$ cat src/rtl/uart_tx_core.sv
// UART transmitter core: accepts a parallel word over valid/ready and
// shifts it out LSB-first as start / data / optional parity / stop bits,
// with every line transition aligned to the divider's baud_tick strobe.
module uart_tx_core #(
    parameter int unsigned DATA_BITS = 8,
    parameter int unsigned PARITY    = 0,
    parameter int unsigned STOP_BITS = 1
) (
    input  logic                 clk_in,
    input  logic                 rst,
    input  logic                 baud_tick,
    input  logic [DATA_BITS-1:0] tx_data,
    input  logic                 tx_valid,
    output logic                 tx_ready,
    output logic                 tx,
    output logic                 tx_done
);

    localparam int unsigned IDX_W = $clog2(DATA_BITS);
    localparam logic [IDX_W-1:0] LAST_IDX  = IDX_W'(DATA_BITS - 1);
    localparam logic             LAST_STOP = 1'(STOP_BITS - 1);

    // Reject unsupported frame formats while the design is being built.
    generate
        if (DATA_BITS < 5 || DATA_BITS > 9) begin : g_bad_data_bits
            $error("uart_tx_core: DATA_BITS must be 5..9");
        end
        if (PARITY > 2) begin : g_bad_parity
            $error("uart_tx_core: PARITY must be 0, 1 or 2");
        end
        if (STOP_BITS < 1 || STOP_BITS > 2) begin : g_bad_stop_bits
            $error("uart_tx_core: STOP_BITS must be 1 or 2");
        end
    endgenerate

    typedef enum logic [2:0] {
        S_IDLE,
        S_WAIT,
        S_START,
        S_DATA,
        S_PAR,
        S_STOP
    } state_t;

    state_t               state_q, state_d;
    logic [DATA_BITS-1:0] data_q, data_d;
    logic [IDX_W-1:0]     bit_idx_q, bit_idx_d;
    logic                 stop_cnt_q, stop_cnt_d;
    logic                 tx_q, tx_d;
    logic                 ready_q, ready_d;
    logic                 done_q, done_d;

    logic [IDX_W-1:0]     next_idx;
    logic                 parity_bit;

    assign next_idx   = bit_idx_q + IDX_W'(1);
    // Even parity is the XOR of the latched word; odd parity is its inverse.
    assign parity_bit = (PARITY == 2) ? ~(^data_q) : (^data_q);

    // Next-state and next-output logic for the framing FSM.
    always_comb begin
        state_d    = state_q;
        data_d     = data_q;
        bit_idx_d  = bit_idx_q;
        stop_cnt_d = stop_cnt_q;
        tx_d       = tx_q;
        ready_d    = ready_q;
        done_d     = 1'b0;

        unique case (state_q)
            S_IDLE: begin
                tx_d    = 1'b1;
                ready_d = 1'b1;
                // A tick coinciding with acceptance is deliberately ignored.
                if (tx_valid && ready_q) begin
                    data_d  = tx_data;
                    ready_d = 1'b0;
                    state_d = S_WAIT;
                end
            end
            S_WAIT: begin
                if (baud_tick) begin
                    tx_d    = 1'b0;
                    state_d = S_START;
                end
            end
            S_START: begin
                if (baud_tick) begin
                    tx_d      = data_q[0];
                    bit_idx_d = '0;
                    state_d   = S_DATA;
                end
            end
            S_DATA: begin
                if (baud_tick) begin
                    if (bit_idx_q == LAST_IDX) begin
                        if (PARITY != 0) begin
                            tx_d    = parity_bit;
                            state_d = S_PAR;
                        end else begin
                            tx_d       = 1'b1;
                            stop_cnt_d = 1'b0;
                            state_d    = S_STOP;
                        end
                    end else begin
                        bit_idx_d = next_idx;
                        tx_d      = data_q[next_idx];
                    end
                end
            end
            S_PAR: begin
                if (baud_tick) begin
                    tx_d       = 1'b1;
                    stop_cnt_d = 1'b0;
                    state_d    = S_STOP;
                end
            end
            S_STOP: begin
                if (baud_tick) begin
                    if (stop_cnt_q == LAST_STOP) begin
                        ready_d = 1'b1;
                        done_d  = 1'b1;
                        state_d = S_IDLE;
                    end else begin
                        stop_cnt_d = stop_cnt_q + 1'b1;
                    end
                end
            end
            default: begin
                tx_d    = 1'b1;
                ready_d = 1'b0;
                state_d = S_IDLE;
            end
        endcase
    end

    // State and registered outputs; reset overrides everything, including baud_tick.
    always_ff @(posedge clk_in) begin
        if (rst) begin
            state_q    <= S_IDLE;
            data_q     <= '0;
            bit_idx_q  <= '0;
            stop_cnt_q <= 1'b0;
            tx_q       <= 1'b1;
            ready_q    <= 1'b0;
            done_q     <= 1'b0;
        end else begin
            state_q    <= state_d;
            data_q     <= data_d;
            bit_idx_q  <= bit_idx_d;
            stop_cnt_q <= stop_cnt_d;
            tx_q       <= tx_d;
            ready_q    <= ready_d;
            done_q     <= done_d;
        end
    end

    assign tx       = tx_q;
    assign tx_ready = ready_q;
    assign tx_done  = done_q;

endmodule

$ cat config.mk
export PLATFORM = ihp-sg13g2
export DESIGN_NAME = uart_tx_core
export DESIGN_NICKNAME = d
export VERILOG_FILES = /design/src/rtl/uart_tx_core.sv
export SDC_FILE = /design/constraint.sdc
export NUM_CORES = 1
export LEC_CHECK = 0
export ABC_AREA = 0
export BUFFER_PORTS_ARGS = -buffer_cell sg13g2_buf_4
export CORE_AREA = 20 20 83 86
export CTS_BUF_LIST = sg13g2_buf_4 sg13g2_buf_8
export DETAILED_ROUTE_END_ITERATION = 16
export DIE_AREA = 0 0 103 106
export SYNTH_ARGS = -nofsm -noshare
export SYNTH_HDL_FRONTEND = slang
export SYNTH_SLANG_ARGS = --single-unit
$ cat constraint.sdc
create_clock -name clk_in -period 1.1 [get_ports clk_in]
set_input_delay 0.22 -clock clk_in [delete_from_list [all_inputs] [get_ports clk_in]]
set_output_delay 0.22 -clock clk_in [all_outputs]
set_load 0.03 [all_outputs]
==> results.sh, run 1 <==
export IMPL_crit_path_cell_trace="mux2_1 > a221oi_1 > o21ai_1 > a21oi_1"
export IMPL_antenna_found_initial=0
export IMPL_worstPathMaxFanout=8
export IMPL_vias=779
export IMPL_seqCellArea_um2=833
export IMPL_synth_cells=108
export IMPL_status="complete, no violations"
export IMPL_required_ns=1.16
export IMPL_antenna_left=0
export IMPL_finalCriticalPeriod_ns=0.947
export IMPL_wl_um=2700
export IMPL_critical_path_class="reg2reg"
export IMPL_via_per_inst=5.30
export IMPL_rr_endpoint="tx$_SDFFE_PP1P_"
export IMPL_cp_depth=4
export IMPL_clock_tree_buffer_depth=2
export IMPL_areaGrowthSynthToFinish_pct=23.1
export IMPL_finClkSkew_ns=0.00145
export IMPL_cts_root_buf="buf_4"
export IMPL_maxSlewViolCount=0
export IMPL_clk_pin_slew_ns=0.04
export IMPL_tightestPinTransition_ns=0.170
export IMPL_cts_tree="done"
export IMPL_synth_distinct_cells=23
export IMPL_rsz0062_at_grt="no"
export IMPL_crit_arrival_ns=1.00
export IMPL_core_mm2=0.00377
export IMPL_slew_headroom_pct=93.2
export IMPL_tap_cells=0
export IMPL_avgSynthCellArea_um2=15.4
export IMPL_finalHoldViolations=0
export IMPL_yosysWarnings=1
export IMPL_diodes=0
export IMPL_cp_slowest_stage_delay_ns=0.28
export IMPL_grt_pass1_wl_um=4660
export IMPL_htree_levels=2
export IMPL_hold_path_end="state_q[0]$_SDFFE_PP0P_"
export IMPL_reg2reg_slack_ns=0.15
export IMPL_drive_gt1_share_pct=15.6
export IMPL_die_w_um=103
export IMPL_ir_drop_mv=5.97
export IMPL_nets=158
export IMPL_final_setup_tns_ns=0
export IMPL_grt_max_degree=9
export IMPL_hp_start="rst"
export IMPL_drv_fanout=0
export IMPL_top_level_ports=15
export IMPL_drtIter0Drc=35
export IMPL_dr_pass1_iters=4
export IMPL_fp_row_count=16
export IMPL_grt_usage_pct=4.01
export IMPL_critPathCaptureType="register"
export IMPL_cts_setup_buffers=0
export IMPL_critical_path_buf_inv_count=0
export IMPL_slowest_stage="dfrbpq_1"
export IMPL_setup_viol=0
export IMPL_synth_area_mm2=0.00166
export IMPL_ys_ff_latch=17
export IMPL_port_buffers=14
export IMPL_cp_top_family="compound AO/OA/AOI/OAI gates"
export IMPL_start_util_pct=44.1
export IMPL_rr_startpoint="bit_idx_q[1]$_SDFFE_PP0P_"
export IMPL_cts_resized=0
export IMPL_hold_buffers=0
export IMPL_wl_per_cell_um=18.4
export IMPL_multi_input_area_um2=733
export IMPL_clock_latency_ns=0.18
export IMPL_powerDensity_mw_per_mm2=659
export IMPL_drc_errors=0
export IMPL_min_path_type="in2reg"
export IMPL_grt_pass1_vias=770
export IMPL_grt_overflow_total=0
export IMPL_die_h_um=106
export IMPL_routabilityCongestion=0.490
export IMPL_maxCapViolCount=0
export IMPL_dieArea_mm2=0.0109
export IMPL_leakagePower_nw=114
export IMPL_numCtsBuffers=5
export IMPL_crit_path_start_kind="register"
export IMPL_timing_hold_ws_ns=0.177
export IMPL_ys_seq_area_share_pct=50.1
export IMPL_dp_hpwl_um=2110
export IMPL_fill_cells=225
export IMPL_min_path_cells=2
export IMPL_fmax_mhz=1060
export IMPL_cts_sinks=17
export IMPL_rr_worst_depth=4
export IMPL_period_share_pct=86.1
final cells by class:
cell class | count | share of cell area, %
clock buffer | 5 | 3.54
inverter | 4 | 1.06
timing repair buffer | 20 | 12.1
sequential | 17 | 40.7
tie | 17 | 6.02
clock inverter | 3 | 0.797
multi-input combinational | 81 | 35.8
cells in the mapped netlist, drive strengths merged:
master	instances	area share [%]
nand2	23	10
nand3	1	0.55
mux2	1	1.1
tiehi	1	0.44
nand3b	1	0.76
buf	5	4.1
nor2b	5	2.9
a221oi	2	1.7
a21oi	18	9.8
nor2	8	3.5
inv	4	1.3
o21ai	2	1.1
nand2b	4	2.5
nor4	4	2.6
dfrbpq	17	50
nor3	6	3.7
a21o	1	0.76
a22oi	2	1.3
and2	3	1.6
layout by cell type, fill, tap and decap left out, types with 2 or more instances in the layout:
cell	n
nor3_1	5
nor2_1	8
o21ai_1	2
nor2b_1	4
inv_1	7
nor4_1	4
nand2_1	23
buf_1	5
tiehi	17
nand2b_1	3
dfrbpq_1	17
a21oi_1	18
a22oi_1	2
and2_1	3
buf_4	19
a221oi_1	2
metal layers:
layer | track usage [%] | up-vias | routed length (µm)
Metal1 | - | 443 | -
Metal4 | 0 | 0 | 46
Metal5 | 0 | - | 0
Metal2 | 10.6 | 326 | 1480
Metal3 | 6.09 | 10 | 1180
kinds of logic after synthesis:
| logic type | count (synthesis) | synth area share, % |
|---|---|---|
| compound gates | 25 | 14.7 |
| simple gates | 55 | 28.2 |
| other cells | 1 | 0.436 |
| buf+inv | 9 | 5.45 |
| mux | 1 | 1.09 |
| flops | 17 | 50.1 |
report_power, final:
part	internal (W)	switching (W)
combinational	0.0000640	0.0000732
clock	0.000175	0.000150
sequential	0.000873	0.0000140
through the flow:
stage | util, % | worst slack (ns) | cell area (µm²) | power [W] | cells
detailed placement | 51.9 | 0.155 | 1960 | 0.00103 | 139
CTS | 54.3 | 0.136 | 2050 | 0.00136 | 147
finish | 54.3 | 0.153 | 2050 | 0.00135 | 147
global route | 54.3 | 0.0194 | 2050 | 0.00141 | 147
floorplan | - | 0.254 | 1780 | 0.000985 | 124
global placement | 51.9 | 0.162 | 1960 | 0.00103 | 139
worst max-delay path by stage:
stage               slack (ns)                      start                      end
detailed placement        0.16  bit_idx_q[1]$_SDFFE_PP0P_          tx$_SDFFE_PP1P_
global placement          0.16  bit_idx_q[1]$_SDFFE_PP0P_          tx$_SDFFE_PP1P_
global route              0.02    state_q[0]$_SDFFE_PP0P_  state_q[2]$_SDFFE_PP0P_
floorplan                 0.25    state_q[1]$_SDFFE_PP0P_   data_q[0]$_SDFFE_PP0P_
CTS                       0.14  bit_idx_q[1]$_SDFFE_PP0P_          tx$_SDFFE_PP1P_
finish                    0.15  bit_idx_q[1]$_SDFFE_PP0P_          tx$_SDFFE_PP1P_
registers in the layout, indices dropped and copies added, names as in the netlist:
register / cells
tx: 1
bit_idx_q: 3
tx_done: 1
tx_ready: 1
data_q: 8
state_q: 3
Power figures use the tool's default switching activity.
==> inputs of run 2 (changes only) <==
CORE_AREA = 18 18 81 84   (was 20 20 83 86)
DIE_AREA = 0 0 99 102   (was 0 0 103 106)
PLACE_DENSITY = 0.64   (was not set)
==> results.sh, run 2 (synthesis gave the netlist of run 1 again) <==
export IMPL_slew_headroom_pct=93.1
export IMPL_cts_tree="done"
export IMPL_dp_cells=139
export IMPL_dieArea_mm2=0.0101
export IMPL_tightestPinTransition_ns=0.172
export IMPL_required_ns=1.16
export IMPL_ir_drop_mv=4.09
export IMPL_htree_levels=2
export IMPL_cts_resized=0
export IMPL_critical_path_class="reg2reg"
export IMPL_port_buffers=14
export IMPL_finClkSkew_ns=0.00928
export IMPL_crit_path_start_kind="register"
export IMPL_finalHoldViolations=0
export IMPL_areaGrowthSynthToFinish_pct=23.2
export IMPL_rsz0062_at_grt="no"
export IMPL_critPathCaptureType="register"
export IMPL_largest_register="data_q"
export IMPL_clk_pin_slew_ns=0.05
export IMPL_clock_tree_buffer_depth=2
export IMPL_die_h_um=102
export IMPL_fp_row_count=17
export IMPL_antenna_left=0
export IMPL_core_mm2=0.00401
export IMPL_setup_viol=0
export IMPL_via_per_inst=5.37
export IMPL_status="complete, no violations"
export IMPL_leakagePower_nw=130
export IMPL_grt_max_degree=9
export IMPL_drv_fanout=0
export IMPL_hold_buffers=0
export IMPL_min_path_type="in2reg"
export IMPL_cts_root_buf="buf_4"
export IMPL_grt_overflow_total=0
export IMPL_clock_latency_ns=0.19
export IMPL_die_w_um=99
export IMPL_crit_arrival_ns=1.03
export IMPL_final_cells=147
export IMPL_layout_commonest_cell="nand2_1"
export IMPL_timing_hold_ws_ns=0.187
export IMPL_vias=789
export IMPL_wl_um=2800
export IMPL_cts_setup_buffers=0
export IMPL_period_share_pct=88.5
export IMPL_grt_usage_pct=4.54
export IMPL_maxCapViolCount=0
export IMPL_fmax_mhz=1030
export IMPL_min_path_cells=2
export IMPL_wl_per_cell_um=19.0
export IMPL_finalCriticalPeriod_ns=0.974
export IMPL_grt_pass1_vias=838
export IMPL_drive_gt1_share_pct=16.3
export IMPL_dp_hpwl_um=2200
export IMPL_grt_pass1_wl_um=4870
export IMPL_final_cell_mix="nand2_1, buf_4, a21oi_1"
export IMPL_antenna_found_initial=0
export IMPL_tap_cells=0
export IMPL_reg_largest_list="data_q x8, bit_idx_q x3, state_q x3"
export IMPL_rr_worst_depth=5
export IMPL_nets=158
export IMPL_pre_cts_slack_ns=0.139
export IMPL_largest_reg_flops=8
export IMPL_top_level_ports=15
export IMPL_diodes=0
export IMPL_drc_errors=0
export IMPL_numCtsBuffers=5
export IMPL_cts_sinks=17
export IMPL_drtIter0Drc=78
export IMPL_powerDensity_mw_per_mm2=662
export IMPL_worstPathMaxFanout=8
export IMPL_dr_pass1_iters=4
export IMPL_routabilityCongestion=0.467
export IMPL_maxSlewViolCount=0
export IMPL_start_util_pct=41.5
export IMPL_final_setup_tns_ns=0
export IMPL_worst_slack_ns=0.126
## run 2: power breakdown
part / switching (W) / internal [W]
clock: 0.000153 / 0.000175
combinational: 0.0000745 / 0.0000643
sequential: 0.0000164 / 0.000873
total: 0.000244 / 0.00111
## run 2: through the flow
stage	cell area, µm²	total power [W]	utilization (%)
after CTS	2050	0.00137	51.1
final	2050	0.00136	51.1
after global placement	1960	0.00103	48.9
after global routing	2050	0.00142	51.1
after floorplan	1780	0.000985	-
after detailed placement	1960	0.00104	48.9
## run 2: worst max-delay path: stages, from the launching register on
cell      delay (ns)
dfrbpq_1        0.23
nor3_2          0.18
nor2b_2         0.16
buf_2           0.14
nand2_1         0.08
a21oi_1         0.06
## run 2: cell type report
type                    instances  area [µm²]
fillers                       237        1960
flip-flops and latches         17         833
multi-input cells              81         733
repair buffers                 20         250
tie cells                      17         123
clock buffers                   5        72.6
inverters                       4        21.8
clock inverters                 3        16.3
## run 2: worst paths after layout
path | from | slack [ns] | end
worst max register to register | state_q[1]$_SDFFE_PP0P_ | 0.13 | data_q[0]$_SDFFE_PP0P_
worst min register to register | data_q[6]$_SDFFE_PP0P_ | 0.30 | data_q[6]$_SDFFE_PP0P_
worst max-delay path | state_q[1]$_SDFFE_PP0P_ | 0.13 | data_q[0]$_SDFFE_PP0P_
worst min-delay path | rst | 0.19 | state_q[2]$_SDFFE_PP0P_
## run 2: layer usage
layer | vias up | track usage [%] | wire length [µm]
Metal5 | - | 0 | 0
Metal4 | 0 | 0 | 59
Metal3 | 10 | 7.21 | 1180
Metal2 | 334 | 11.3 | 1550
Metal1 | 445 | - | -
